===== config.mk =====
export PLATFORM = ihp-sg13g2
export DESIGN_NAME = fifo_param_flat
export DESIGN_NICKNAME = d
export VERILOG_FILES = /design/src/rtl/fifo_param_if.sv /design/src/rtl/fifo_param.sv /design/src/flat_wrapper.sv
export SDC_FILE = /design/constraint.sdc
export NUM_CORES = 1
export LEC_CHECK = 0
export ABC_AREA = 0
export BUFFER_PORTS_ARGS = -buffer_cell sg13g2_buf_2
export CORE_ASPECT_RATIO = 1.25
export CORE_MARGIN = 20
export CORE_UTILIZATION = 60
export CTS_BUF_LIST = sg13g2_buf_2
export DETAILED_ROUTE_END_ITERATION = 12
export HOLD_SLACK_MARGIN = 0.15
export PLACE_DENSITY = 0.81
export SETUP_SLACK_MARGIN = 0.15
export SYNTH_ARGS = -nofsm -noshare
export SYNTH_HDL_FRONTEND = slang
export SYNTH_SLANG_ARGS = --single-unit

===== constraint.sdc =====
create_clock -name clock -period 2 [get_ports clock]
set_input_delay 0.1 -clock clock [delete_from_list [all_inputs] [get_ports clock]]
set_output_delay 0.1 -clock clock [all_outputs]
set_load 0.005 [all_outputs]

===== src/rtl/fifo_param_if.sv =====
// Producer/consumer side of the parametrised FIFO: push/pop handshake,
// data in both directions, flush and all status outputs.
interface fifo_param_if #(
    parameter int DATA_WIDTH = 8,
    parameter int DEPTH      = 16
);
    localparam int CW = $clog2(DEPTH + 1);

    logic                  flush;
    logic [DATA_WIDTH-1:0] data_in;
    logic                  push;
    logic                  pop;
    logic [DATA_WIDTH-1:0] data_out;
    logic                  empty;
    logic                  full;
    logic                  almost_empty;
    logic                  almost_full;
    logic [CW-1:0]         count;
    logic                  overflow;
    logic                  underflow;

    modport master (
        output flush, data_in, push, pop,
        input  data_out, empty, full, almost_empty, almost_full,
               count, overflow, underflow
    );

    modport slave (
        input  flush, data_in, push, pop,
        output data_out, empty, full, almost_empty, almost_full,
               count, overflow, underflow
    );
endinterface


===== src/rtl/fifo_param.sv =====
// Single-clock FIFO of arbitrary depth with first-word-fall-through read,
// count-based full/empty, threshold flags, sticky errors and sync flush.
module fifo_param #(
    parameter int DATA_WIDTH = 8,
    parameter int DEPTH      = 16,
    parameter int AFULL_LVL  = 12,
    parameter int AEMPTY_LVL = 2
) (
    input  logic        clock,
    input  logic        reset,
    fifo_param_if.slave bus
);
    localparam int CW = $clog2(DEPTH + 1);
    localparam int AW = $clog2(DEPTH);

    logic [DATA_WIDTH-1:0] mem [DEPTH];
    logic [AW-1:0]         wr_ptr;
    logic [AW-1:0]         rd_ptr;
    logic [AW-1:0]         rd_next;
    logic [CW-1:0]         count_q;
    logic [CW-1:0]         count_next;
    logic                  overflow_q;
    logic                  underflow_q;
    logic [DATA_WIDTH-1:0] data_q;
    logic                  empty_w;
    logic                  full_w;
    logic                  push_ok;
    logic                  pop_ok;

    function automatic logic [AW-1:0] ptr_inc(input logic [AW-1:0] p);
        return (p == AW'(DEPTH - 1)) ? '0 : p + AW'(1);
    endfunction

    assign empty_w = (count_q == '0);
    assign full_w  = (count_q == CW'(DEPTH));
    assign pop_ok  = bus.pop & ~empty_w;
    assign push_ok = bus.push & (~full_w | bus.pop);

    always_comb begin
        rd_next    = pop_ok ? ptr_inc(rd_ptr) : rd_ptr;
        count_next = count_q;
        if (push_ok && !pop_ok)
            count_next = count_q + CW'(1);
        else if (!push_ok && pop_ok)
            count_next = count_q - CW'(1);
    end

    always_ff @(posedge clock) begin
        if (push_ok && !bus.flush)
            mem[wr_ptr] <= bus.data_in;
    end

    always_ff @(posedge clock or negedge reset) begin
        if (!reset) begin
            wr_ptr      <= '0;
            rd_ptr      <= '0;
            count_q     <= '0;
            overflow_q  <= 1'b0;
            underflow_q <= 1'b0;
            data_q      <= '0;
        end else if (bus.flush) begin
            wr_ptr      <= '0;
            rd_ptr      <= '0;
            count_q     <= '0;
            overflow_q  <= 1'b0;
            underflow_q <= 1'b0;
        end else begin
            if (push_ok)
                wr_ptr <= ptr_inc(wr_ptr);
            rd_ptr  <= rd_next;
            count_q <= count_next;
            if (bus.push && !push_ok)
                overflow_q <= 1'b1;
            if (bus.pop && !pop_ok)
                underflow_q <= 1'b1;
            // Next head comes from the incoming word when it lands in the head slot.
            if (count_next != '0)
                data_q <= (push_ok && (wr_ptr == rd_next)) ? bus.data_in : mem[rd_next];
        end
    end

    assign bus.data_out     = data_q;
    assign bus.count        = count_q;
    assign bus.empty        = empty_w;
    assign bus.full         = full_w;
    assign bus.almost_empty = (count_q <= CW'(AEMPTY_LVL));
    assign bus.almost_full  = (count_q >= CW'(AFULL_LVL));
    assign bus.overflow     = overflow_q;
    assign bus.underflow    = underflow_q;
endmodule


===== src/flat_wrapper.sv =====
// flat-port wrapper written by rule: the top's interface ports become plain ports
module fifo_param_flat 
#(
    parameter int DATA_WIDTH = 8,
    parameter int DEPTH      = 16,
    parameter int AFULL_LVL  = 12,
    parameter int AEMPTY_LVL = 2
)
  (clock, reset, bus_flush, bus_data_in, bus_push, bus_pop, bus_data_out, bus_empty, bus_full, bus_almost_empty, bus_almost_full, bus_count, bus_overflow, bus_underflow);
  fifo_param_if #(.DATA_WIDTH(DATA_WIDTH), .DEPTH(DEPTH)) bus_i ();
  input  logic clock;
  input  logic reset;
  input wire logic [$bits(bus_i.flush)-1:0] bus_flush;
  input wire logic [$bits(bus_i.data_in)-1:0] bus_data_in;
  input wire logic [$bits(bus_i.push)-1:0] bus_push;
  input wire logic [$bits(bus_i.pop)-1:0] bus_pop;
  output wire logic [$bits(bus_i.data_out)-1:0] bus_data_out;
  output wire logic [$bits(bus_i.empty)-1:0] bus_empty;
  output wire logic [$bits(bus_i.full)-1:0] bus_full;
  output wire logic [$bits(bus_i.almost_empty)-1:0] bus_almost_empty;
  output wire logic [$bits(bus_i.almost_full)-1:0] bus_almost_full;
  output wire logic [$bits(bus_i.count)-1:0] bus_count;
  output wire logic [$bits(bus_i.overflow)-1:0] bus_overflow;
  output wire logic [$bits(bus_i.underflow)-1:0] bus_underflow;
  assign bus_i.flush = bus_flush;
  assign bus_i.data_in = bus_data_in;
  assign bus_i.push = bus_push;
  assign bus_i.pop = bus_pop;
  assign bus_data_out = bus_i.data_out;
  assign bus_empty = bus_i.empty;
  assign bus_full = bus_i.full;
  assign bus_almost_empty = bus_i.almost_empty;
  assign bus_almost_full = bus_i.almost_full;
  assign bus_count = bus_i.count;
  assign bus_overflow = bus_i.overflow;
  assign bus_underflow = bus_i.underflow;
  fifo_param #(.DATA_WIDTH(DATA_WIDTH), .DEPTH(DEPTH), .AFULL_LVL(AFULL_LVL), .AEMPTY_LVL(AEMPTY_LVL)) u_core (.clock(clock), .reset(reset), .bus(bus_i));
endmodule

# Word-level counts from Yosys, hierarchy flattened
# Memories as Yosys holds them, arrays and structs flattened. A register that Yosys moved wholly into a read port is not among the register bits.
# Index checks and enable logic that the tools add are counted.
classes:
  add_sub_neg: 4
  order_cmp: 2
  n_eq_ne: 3
  muxes: 15
  bitwise: 6
  reduce_logical: 15
ops:
  columns: ["op", "count"]
  rows:
  - ["$mux W4", 6]
  - ["$mux W5", 3]
  - ["$add A4 B1 Y4 const B", 2]
  - ["$eq A4 B4 Y1 const B", 2]
  - ["$mux W1", 6]
  - ["$reduce_bool A2 Y1", 3]
  - ["$add A5 B1 Y5 const B", 1]
  - ["$eq A5 B5 Y1 const B", 1]
  - ["$ge A5 B4 Y1 const B", 1]
  - ["$le A5 B2 Y1 const B", 1]
  - ["$logic_and A1 B1 Y1", 5]
  - ["$logic_not A5 Y1", 1]
  - ["$reduce_bool A5 Y1", 1]
  - ["$sub A5 B1 Y5 const B", 1]
  - ["$logic_not A1 Y1", 4]
  - ["$not A1 Y1", 3]
  - ["$and A1 B1 Y1", 2]
  - ["$reduce_and A2 Y1", 1]
  - ["$or A1 B1 Y1", 1]
word_totals:
  reg_bits: 15
  ram_bits: 128
  inputBits: 13
  output_inout_bits: 19
  elab_cells: 51
  memories: 1
mem_list:
  columns: ["name", "depth", "word_bits", "rd", "rd_clocked_by_memory_dff", "wr", "line_no", "rtl"]
  rows:
  - ["u_core.mem", 16, 8, 1, 1, 1, "fifo_param.sv:16", "logic [DATA_WIDTH-1:0] mem [DEPTH];"]

# Depth between registers and ports, before layout
# Gate-level depths: netlist of run 1.
logic_depth:
  depth_word: 10
  depth_mapped: 11
  ltp_nobuf: 7

# Worst setup path after synthesis of run 1
# No wires, ideal clock.
synth_path:
  path_kind: "register -> register"
  start: "reg u_core.count_q[3], in the netlist u_core.bus.count[3]"
  end: "reg u_core.data_q[1], in the netlist u_core.bus.data_out[1] (read register of u_core.mem)"
  setup_time_ps: 122
  t_arrival_ps: 1572
  t_required_ps: 1878
  setup_slack_ps: 306
  stages_incl_launch_ff: 12
  n_path_buf: 4
  synth_period_minus_slack_ps: 1694
  cell_sequence: "dfrbpq_1 buf_8 or4_1 buf_1 o21ai_1 xor2_1 buf_8 buf_8 mux4_1 a22oi_1 and4_1 o21ai_1"
synth_between:
  elab_chain_len: 10
  elab_cells_between_ends: 18
  classes_between: "add/sub (2); eq/ne (1); mux (3); bitwise (5); reduce/logical (7)"
synth_rtl:
  columns: ["element", "line_no", "rtl"]
  rows:
  - ["from (decl)", "fifo_param.sv:20", "logic [CW-1:0] count_q;"]
  - ["from (signal assigned)", "fifo_param.sv:71", "count_q <= count_next;"]
  - ["$eq A5 B5 Y1", "fifo_param.sv:35", "assign full_w = (count_q == CW'(DEPTH));"]
  - ["$not A1 Y1", "fifo_param.sv:37", "assign push_ok = bus.push & (~full_w | bus.pop);"]
  - ["$or A1 B1 Y1", "fifo_param.sv:37", null]
  - ["$and A1 B1 Y1", "fifo_param.sv:37", null]
  - ["$logic_not A1 Y1", "fifo_param.sv:44", "else if (!push_ok && pop_ok)"]
  - ["$logic_and A1 B1 Y1", "fifo_param.sv:44", null]
  - ["$mux W5", "fifo_param.sv:44", null]
  - ["$mux W5", "fifo_param.sv:42", "if (push_ok && !pop_ok)"]
  - ["$reduce_bool A5 Y1", "fifo_param.sv:77", "if (count_next != '0)"]
  - ["$reduce_and A2 Y1 (no source line)", null, null]
  - ["to (decl)", "fifo_param.sv:24", "logic [DATA_WIDTH-1:0] data_q;"]
# Several ways; a longest one is shown, not always the timed one.
# A chain may end at the register's enable or synchronous reset.

# Worst setup path after layout of run 1
layout_path:
  start: "reg u_core.count_q[1], in the netlist u_core.bus.count[1]"
  end: "reg u_core.data_q[0], in the netlist u_core.bus.data_out[0] (read register of u_core.mem)"
# Same word-level chain as after synthesis.

==> results of run 1 <==
==> area by class of cell <==
class	instances	share of cell area (%)
clock buffer	49	2.74
clock inverter	9	0.302
sequential	151	45.7
tie	128	5.73
timing repair buffer	139	8.54
inverter	16	0.549
multi-input combinational	415	36.5
==> synthesized netlist by cell type (11+ instances only) <==
cell and n:
mux2_1 163, dfrbpq_1 151, nor2_1 41, buf_1 33, o21ai_1 31, a22oi_1 25, a21oi_1 18, nand3_1 18
buf_2 16, inv_1 15, mux4_1 14, buf_4 13, nor2b_1 13, nand2_1 11
==> critical path: cells and delay by family (launching register included) <==
family	cells	cell delay, ns
compound gates	3	0.45
xor+xnor	1	0.22
buf+inv	2	0.22
simple gates	2	0.40
flops	1	0.22
mux	1	0.24
==> registers in the layout, summed over array words and instances, names as in the netlist <==
name	cells
u_core.rd_ptr	4
u_core.bus.count	5
u_core.bus.overflow	1
u_core.bus.underflow	1
u_core.bus.data_out	8
u_core.wr_ptr	4
u_core.mem	128
==> placed cells by master, fill, tap and decap left out, types with 2 or more instances in the layout <==
cell	instances
nor4_1	2
buf_2	94
a21oi_1	18
o21ai_1	31
a221oi_1	3
nand3b_1	10
nor2_1	40
xnor2_1	8
nor4_2	3
buf_8	7
tiehi	128
mux2_1	163
nand2b_1	4
nand4_1	6
inv_1	24
nor2b_1	13
nor3_2	4
buf_4	2
and4_1	8
and3_1	7
dfrbpq_1	148
dfrbpq_2	3
nand2_1	11
xor2_1	5
dlygate4sd3_1	14
and2_1	6
nand3_1	18
buf_1	70
a21o_1	2
mux4_1	14
a22oi_1	25
nor3_1	7
==> power by group through the flow <==
stage	clock network [mW]	logic [mW]	registers, mW
floorplan	0	1.33	4.69
global placement	0	1.66	4.74
detailed placement	0	1.70	4.76
CTS	1.22	1.75	4.69
global route	1.36	1.98	4.71
finish	1.23	1.86	4.69
==> what timing repair did <==
action                                 in CTS  in global routing
hold buffers                               13                  1
setup endpoints to repair                   7                 23
gates cloned                                0                  0
resized for setup                           6                 10
endpoints found under the hold margin     145                  1
setup buffers                               3                 13
pin swaps                                   4                 12
==> through the flow <==
stage	hold WS, ns	std cells	setup WS, ns	power, mW	instance area [sq um]
2_1_floorplan	0.197	779	0.306	6.01	15000
3_3_place_gp	0.275	819	0.0841	6.40	15200
3_5_place_dp	0.277	819	0.0413	6.46	15200
4_1_cts	0.185	893	0.152	7.66	16000
5_1_grt	0.206	907	0.0806	8.05	16200
6_report	0.232	907	0.152	7.78	16200
==> kinds of logic after synthesis <==
group           count (synthesis)  share of synthesized area, %
mux                           177                          24.7
flops                         151                          52.4
simple gates                  144                          9.83
buf+inv                        85                          5.86
compound gates                 81                          5.77
xor+xnor                       13                          1.34
other cells                     1                        0.0514
==> layer usage <==
layer   vias up  part of all wire [%]  global-route usage [%]
Metal5        -                     0                       0
Metal4        0                   6.3                   0.589
Metal3      273                    40                    14.0
Metal2     2732                    54                    26.7
Metal1     2829                     -                       -
==> final timing paths <==
check	end	from	depth (start not counted)	slack, ns
min	u_core.mem[3][6]$_DFFE_PP_	bus_data_in[6]	4	0.23
max	u_core.bus.data_out[0]$_DFFE_PN0P_	u_core.bus.count[1]$_DFF_PN0_	9	0.15
max reg2reg	u_core.bus.data_out[0]$_DFFE_PN0P_	u_core.bus.count[1]$_DFF_PN0_	9	0.15
min reg2reg	u_core.bus.data_out[6]$_DFFE_PN0P_	u_core.bus.data_out[6]$_DFFE_PN0P_	2	0.29
min in group asynchronous	u_core.rd_ptr[1]$_DFF_PN0_	reset	3	0.55
max in group asynchronous	u_core.bus.data_out[6]$_DFFE_PN0P_	reset	5	0.86
==> qor.yml, run 1 <==
run_status: "finished with violations"
failed_checks: "max-fanout violations"
synth.top_cells.by_area: "dfrbpq_1 (52%), mux2_1 (21%), mux4_1 (3.8%)"
grt_pass1_vias: 5850
post-dp-hpwl_um: 20700
most_common_flop_cell_mapped_by_yosys: "dfrbpq_1"
nNetsFinal: 913
clkTransAtPathRegs_ns: 0.06
synthCells: 652
largest_voltage_drop_on_the_vdd_net_v: 0.00830
clock_buffer_depth: 3
relSlewSlack_pct: 77.6
metal3_wirelength_um: 11100
timing_worst_setup_path_type: "register to register"
setup-violations-final: 0
initial_core_util_pct: 62.0
port-buffer-count: 31
metal4RoutedLength_um: 1770
die_height_um: 211
floorplan.die_area_sq_um: 37500
syn2layout_area_growth_pct: 14.8
worstPathMaxFanout: 6
route.detailed.wl_per_inst_um: 30.8
start_kind: "register"
critPathMaxStageDelay_ns: 0.24
achievable_freq_mhz: 541
grt-ovfl-total: 0
fraction_of_layout_cells_with_a_size_suffix_above_1_pct: 13.1
wire_length_on_metal2_um: 15100
ff_latch_area_sq_um: 7400
netSwitchingPower_mw: 1.80
final_period_minus_worst_setup_slack_ns: 1.85
grt_antenna_before_repair: 0
clock_tree.htree_level_count: 5
power_leakage_nw: 509
route.final.wire_length_um: 27900
worst_min_delay_path_class: "input port to register"
via_count_of_the_routed_design: 5834
drt-initial-drc-count: 410
synthesis.area_per_instance_sq_um: 21.6
clock_skew_ns: 0.0261
cts-buffers-inserted: 49
synth_cell_type_count: 37
ctsRootBufferMaster: "buf_2"
ant_nets: 0
drt-vias-per-instance: 6.43
synth_sequential_area_ratio_pct: 52.4
final.setup.tns_ns: 0
cts.sinks: 151
hold_viol_final: 0
cp-end-kind: "register"
grt_start_max_net_pins: 17
share_seq_of_total_power_pct: 60.3
syn_area_sq_um: 14100
synth-seq-cells: 151
design.portCount: 32
fillCellCount: 975
grt_pass1_wl_um: 42000
period_utilization_pct: 92.4
cp_slowest_cell: "mux4_1"
internal_power_mw: 5.98
final_util_pct: 71.2
pwr_density_cell_nw_per_um2: 480
max_slew_violation_count: 0
drt_first_pass_iters: 4
worst_skew_pair.late_latency_ns: 0.44
nWellTaps: 0
worst-slew-pin-transition_ns: 0.561
std_cell_rows: 44
comb_power_share_pct: 23.9
switching_share_pct: 23.1
fraction_of_synthesized_cell_area_taken_by_the_top_area_cell_type_pct: 52.4
die_width_um: 177
antenna-diode-count: 0
grt_setup_unrepaired: "false"
drc: 0
gpl.final_weighted_congestion: 0.530
placeable_core_area_sq_um: 22800
footprint_of_the_multi_input_gates_sq_um: 5910
tritoncts: "done"
crit_chain: "or4_1 > o21ai_1 > xor2_1 > buf_8 > buf_2 > mux4_1 > a22oi_1 > and4_1 > o21ai_1"
required_ns: 2.32
max_fanout_violation_count: 1
yosysTopAreaCell: "dfrbpq_1"
crit_path_dat_ns: 2.17
synth_warnings: 1
clockPowerShare_pct: 15.8
maxCapViolations: 0
critical-path-top-cell-by-count: "o21ai_1"
grt_total_usage_pct: 9.95
(Power assumes the default switching activity.)
==> run 2, diff against run 1 <==
CAP_MARGIN = 25   (was default)
clock period = 2.2 ns   (was 2 ns; I/O delays follow)
==> run 2 against run 1 <==
- the flow still finishes with violations (max-fanout violations)
- utilization is 1.0 points lower
- clock-buffer cell count is the same
- cell count shrank 1.7%
- setup slack improved by 0.088 ns
- clock power shrank 9%
- sequential power fell by 9.0%
- combinational power down 18%
- via count shrank 2.1%
- register-to-register slack improved by 0.09 ns
- non-clock buffer count decreased by 15
- critical path depth unchanged
- critical path type unchanged
- critical endpoint is now u_core.bus.data_out[4]$_DFFE_PN0P_
==> qor.yml, run 2 (same netlist as run 1, synthesis figures left out) <==
run_status: "finished with violations"
failed_checks: "max-fanout violations"
gpl.final_weighted_congestion: 0.583
die_width_um: 177
floorplan.die_area_sq_um: 37500
ctsRootBufferMaster: "buf_2"
grt_start_max_net_pins: 17
largest_voltage_drop_on_the_vdd_net_v: 0.00630
design.portCount: 32
std_cell_rows: 44
cp_slowest_cell: "or4_1"
final.setup.tns_ns: 0
maxCapViolations: 0
drt-initial-drc-count: 349
grt_pass1_wl_um: 40100
grt_antenna_before_repair: 0
tritoncts: "done"
placeable_core_area_sq_um: 22800
worstPathMaxFanout: 7
post-layout-total-power_mw: 6.90
grt-ovfl-total: 0
pwr_density_cell_nw_per_um2: 432
final_util_pct: 70.2
syn2layout_area_growth_pct: 13.2
post_layout_nonfiller_instances: 892
numPlacedInstances: 809
max_slew_violation_count: 0
cts-buffers-inserted: 49
die_height_um: 211
critical-path-top-cell-by-count: "o21ai_1"
ant_nets: 0
max_fanout_violation_count: 1
critPathMaxStageDelay_ns: 0.30
drc: 0
grt_pass1_vias: 5805
nNetsFinal: 898
antenna-diode-count: 0
grt_total_usage_pct: 9.36
achievable_freq_mhz: 510
crit_chain: "or4_1 > o21ai_1 > xor2_1 > buf_4 > buf_2 > mux4_1 > a22oi_1 > and4_1 > o21ai_1"
port-buffer-count: 31
hold_viol_final: 0
clock_skew_ns: 0.0230
post-dp-hpwl_um: 19300
route.final.wire_length_um: 25900
clkTransAtPathRegs_ns: 0.06
grt_setup_unrepaired: "false"
required_ns: 2.52
largest_reg_flops: 128
via_count_of_the_routed_design: 5714
final_period_minus_worst_setup_slack_ns: 1.96
clock_buffer_depth: 3
worst_skew_pair.late_latency_ns: 0.44
initial_core_util_pct: 62.0
layout.cells.most_common: "mux2_1"
power_leakage_nw: 521
relSlewSlack_pct: 61.2
start_kind: "register"
crit_path_dat_ns: 2.28
worst-slew-pin-transition_ns: 0.972
worst_min_delay_path_class: "input port to async pin"
drt_first_pass_iters: 4
route.detailed.wl_per_inst_um: 29.0
cp-end-kind: "register"
commonest_cells_after_routing_fill_and_taps_aside: "mux2_1 (163), dfrbpq_1 (151), tiehi (128)"
nWellTaps: 0
fraction_of_layout_cells_with_a_size_suffix_above_1_pct: 11.9
max_flop_register: "u_core.mem"
period_utilization_pct: 89.1
timing_worst_setup_path_type: "register to register"
setup-violations-final: 0
drt-vias-per-instance: 6.41
cts.sinks: 151
clock_tree.htree_level_count: 5
[run 2: cell count changes in the layout (fill, tap and decap cells not counted), sizes merged]
cell	delta
dlygate4sd3	-2
buf	-13
[run 2: area by class of cell]
| type | count | area (sq um) |
|---|---|---|
| timing repair buffer | 124 | 1170 |
| sequential | 151 | 7400 |
| multi-input combinational | 415 | 5900 |
| tie | 128 | 929 |
| fill | 972 | 6780 |
| inverter | 16 | 88.9 |
| clock inverter | 9 | 49.0 |
| clock buffer | 49 | 445 |
[run 2: what timing repair did]
item,4_1_cts,5_1_grt
gates resized for setup,1,2
endpoints found under the hold margin,111,0
hold buffers,12,0
pin swaps,0,8
setup buffers,0,13
endpoints found under the setup margin,6,15
[run 2: layer usage]
| metal | GRT usage (%) | up-vias | wire length (um) |
|---|---|---|---|
| Metal1 | - | 2801 | - |
| Metal2 | 24.6 | 2681 | 13800 |
| Metal3 | 13.0 | 230 | 10300 |
| Metal4 | 1.29 | 2 | 1770 |
| Metal5 | 0 | - | 14 |
[run 2: critical path, delay by kind of cell, from the launching register on]
kind | cells | cell delay [ns]
AO/OA/AOI/OAI | 3 | 0.38
XOR/XNOR | 1 | 0.15
buffers and inverters | 2 | 0.29
flip-flops | 1 | 0.25
multiplexers | 1 | 0.28
AND/OR/NAND/NOR | 2 | 0.48
[run 2: path summary, 6_finish.rpt]
path | startpoint | cells after the start | slack [ns] | end
min reg2reg | u_core.bus.underflow$_DFFE_PN0P_ | 2 | 0.29 | u_core.bus.underflow$_DFFE_PN0P_
max in group asynchronous | reset | 4 | 1.45 | u_core.bus.data_out[7]$_DFFE_PN0P_
max reg2reg | u_core.bus.count[0]$_DFF_PN0_ | 9 | 0.24 | u_core.bus.data_out[4]$_DFFE_PN0P_
min in group clock | bus_data_in[5] | 3 | 0.24 | u_core.mem[5][5]$_DFFE_PP_
min | reset | 2 | 0.22 | u_core.rd_ptr[3]$_DFF_PN0_
max | u_core.bus.count[0]$_DFF_PN0_ | 9 | 0.24 | u_core.bus.data_out[4]$_DFFE_PN0P_
[run 2: power breakdown]
part           internal, mW  switching, mW
combinational         0.794          0.725
clock                 0.451          0.665
sequential             4.12          0.144
[run 2: stage by stage]
step	setup slack [ns]	cell area [sq um]	hold WS (ns)
2_1_floorplan	0.506	15000	0.207
3_3_place_gp	0.114	15100	0.279
3_5_place_dp	0.0848	15100	0.282
4_1_cts	0.180	15800	0.215
5_1_grt	0.157	16000	0.166
6_report	0.240	16000	0.222
==> run 3, diff against run 2 <==
ABC_AREA = 1   (was 0)
==> run 3 against run 2 <==
- the flow still finishes with violations (max-fanout violations)
- worst hold slack improved by 0.019 ns
- combinational power shrank 18%
- synthesized cell count increased by 38%
- utilization is 1.8 points higher
- total power fell by 5.5%
- setup slack gained 0.011 ns
- fmax grew 0.56%
- non-clock buffer count increased by 40
- critical path depth increased by 6
- global-route usage rose by 0.82 points
- largest cell class unchanged
- largest power group unchanged
==> qor.yml, run 3 <==
timing_worst_setup_path_type: "register to register"
grt_setup_unrepaired: "false"
worst_skew_pair.late_latency_ns: 0.43
cts-buffers-inserted: 49
max_flop_register: "u_core.mem"
worstPathMaxFanout: 8
final.setup.tns_ns: 0
setup-violations-final: 0
most_common_flop_cell_mapped_by_yosys: "dfrbpq_1"
critical-path-top-cell-by-count: "nand3_1"
cts.sinks: 151
initial_core_util_pct: 61.5
power_leakage_nw: 464
synth_cell_type_count: 26
fraction_of_synthesized_cell_area_taken_by_the_top_area_cell_type_pct: 53.2
clock_tree.htree_level_count: 5
die_width_um: 176
drc: 0
yosysTopAreaCell: "dfrbpq_1"
die_height_um: 210
floorplan.die_area_sq_um: 37000
antenna-diode-count: 0
port-buffer-count: 31
grt.metal2_usage_pct: 25.3
via_count_of_the_routed_design: 6959
category_of_cells_accounting_for_the_largest_share_of_critical_path_delay: "simple AND/OR/NAND/NOR gates"
route.final.wire_length_um: 28200
synth-seq-cells: 151
period_utilization_pct: 88.6
relSlewSlack_pct: 83.9
hold_worst_slack_ns: 0.241
max_fanout_violation_count: 1
synth_warnings: 1
grt_total_usage_pct: 10.2
clock_buffer_depth: 3
cp_slowest_cell: "dfrbpq_1"
largest_voltage_drop_on_the_vdd_net_v: 0.0153
nNetsFinal: 1192
worst-slew-pin-transition_ns: 0.403
gpl.final_weighted_congestion: 0.510
path_buf_inv: 4
synth.top_cells.by_area: "dfrbpq_1 (53%), nand2_1 (9.1%), o21ai_1 (8.9%)"
global_route.usage.metal4_pct: 0.496
maxCapViolations: 0
start_kind: "register"
crit_path_dat_ns: 2.26
crit_chain: "nor2_1 > nand3_1 > nand2_2 > nor2b_1 > nand3_1 > buf_1 > xor2_1 > buf_1 > inv_2 > buf_1 > nand3_1 > nand3_1 > nand3_1 > nand2_1 > nand2_1"
synth_most_common_cell: "nand2_1"
gr-usage-metal3_pct: 16.0
critPathMaxStageDelay_ns: 0.26
largest_reg_flops: 128
pwr_density_cell_nw_per_um2: 401
clkTransAtPathRegs_ns: 0.06
layout.cells.most_common: "nand2_1"
nWellTaps: 0
ys_top_cells_by_count: "nand2_1 (174), dfrbpq_1 (151), o21ai_1 (136), nand3_1 (127), nand2b_1 (64)"
syn2layout_area_growth_pct: 17.1
post-dp-hpwl_um: 21000
clock_skew_ns: 0.0252
max_slew_violation_count: 0
syn_area_sq_um: 13900
hold_viol_final: 0
cp-end-kind: "register"
grt_antenna_before_repair: 0
grt-ovfl-total: 0
achievable_freq_mhz: 513
required_ns: 2.51
fillCellCount: 1090
synth_sequential_area_ratio_pct: 53.2
grt_start_max_net_pins: 17
run_status: "finished with violations"
grt_pass1_wl_um: 43500
design.portCount: 32
synthCells: 898
std_cell_rows: 44
ant_nets: 0
final_period_minus_worst_setup_slack_ns: 1.95
worst_min_delay_path_class: "input port to async pin"
drt_first_pass_iters: 5
synthesis.area_per_instance_sq_um: 15.5
route.detailed.wl_per_inst_um: 23.8
ctsRootBufferMaster: "buf_2"
failed_checks: "max-fanout violations"
tritoncts: "done"
drt-initial-drc-count: 431
commonest_cells_after_routing_fill_and_taps_aside: "nand2_1 (173), dfrbpq_1 (150), o21ai_1 (136)"
top_usage_layer: "Metal2"
placeable_core_area_sq_um: 22600
grt_pass1_vias: 6814
fraction_of_layout_cells_with_a_size_suffix_above_1_pct: 10.6
drt-vias-per-instance: 5.87
==> run 3: cells by family (layout without fill, tap and decap cells) <==
kind of cell | after synthesis | in the layout | synth area share (%)
and+or+nand+nor | 498 | 498 | 31.5
DFF | 151 | 151 | 53.2
AOI/OAI and AO/OA | 144 | 144 | 9.41
buffers and inverters | 96 | 257 | 4.99
other | 1 | 128 | 0.0522
xor gates and xnor gates | 8 | 8 | 0.835
==> run 3: worst paths after layout <==
kind,cells after the start,end,start,slack [ns]
max in group asynchronous,4,u_core.rd_ptr[2]$_DFF_PN0_,reset,1.40
worst min-delay path,2,u_core.bus.count[1]$_DFF_PN0_,reset,0.24
worst min register to register,2,u_core.mem[3][5]$_DFFE_PP_,u_core.mem[3][5]$_DFFE_PP_,0.29
worst max register to register,15,u_core.bus.data_out[1]$_DFFE_PN0P_,u_core.bus.count[2]$_DFF_PN0_,0.25
worst max-delay path,15,u_core.bus.data_out[1]$_DFFE_PN0P_,u_core.bus.count[2]$_DFF_PN0_,0.25
min in group clock,2,u_core.mem[3][5]$_DFFE_PP_,u_core.mem[3][5]$_DFFE_PP_,0.29
==> run 3: metal layers <==
layer | vias up | routed length (um)
Metal1 | 3537 | -
Metal2 | 3154 | 13800
Metal3 | 256 | 12500
Metal4 | 12 | 1820
Metal5 | - | 85
==> run 3: cell type report <==
cell class                 count  area [sq um]  share of cell area, %
sequential                   151          7400                   45.5
multi-input combinational    650          5810                   35.7
timing repair buffer         164          1450                   8.91
tie                          128           929                   5.71
clock buffer                  49           445                   2.73
inverter                      35           194                   1.19
clock inverter                 9          49.0                  0.301
==> run 3: power breakdown <==
| group | internal [mW] | switching, mW |
|---|---|---|
| clock network | 0.450 | 0.649 |
| logic | 0.470 | 0.770 |
| registers | 4.07 | 0.109 |
| total | 4.99 | 1.53 |
==> run 3: worst register-to-register path, stage delays in order, from the launching register on <==
cell and delay, ns:
dfrbpq_1 0.26, nor2_1 0.07, nand3_1 0.10, nand2_2 0.10, nor2b_1 0.11, nand3_1 0.18
buf_1 0.12, xor2_1 0.17, buf_1 0.12, inv_2 0.09, buf_1 0.12, nand3_1 0.06
nand3_1 0.15, nand3_1 0.08, nand2_1 0.06, nand2_1 0.04
==> run 3: metrics by stage <==
| step | std cells | setup WS (ns) | total power [mW] | utilization (%) | cell area, sq um |
|---|---|---|---|---|---|
| final | 1186 | 0.251 | 6.52 | 72.0 | 16300 |
| after global routing | 1186 | 0.0860 | 6.79 | 72.0 | 16300 |
| after detailed placement | 1104 | 0.195 | 5.41 | 68.3 | 15400 |
| after floorplan | 1025 | 0.659 | 4.97 | - | 14800 |
| after CTS | 1177 | 0.165 | 6.48 | 71.5 | 16200 |
| after global placement | 1104 | 0.246 | 5.39 | 68.3 | 15400 |
==> run 3: repair_timing <==
item | in CTS | in global routing
endpoints found under the setup margin | 0 | 8
hold buffers | 15 | 0
setup buffers | 0 | 9
resized for setup | 0 | 15
hold endpoints to repair | 59 | 0
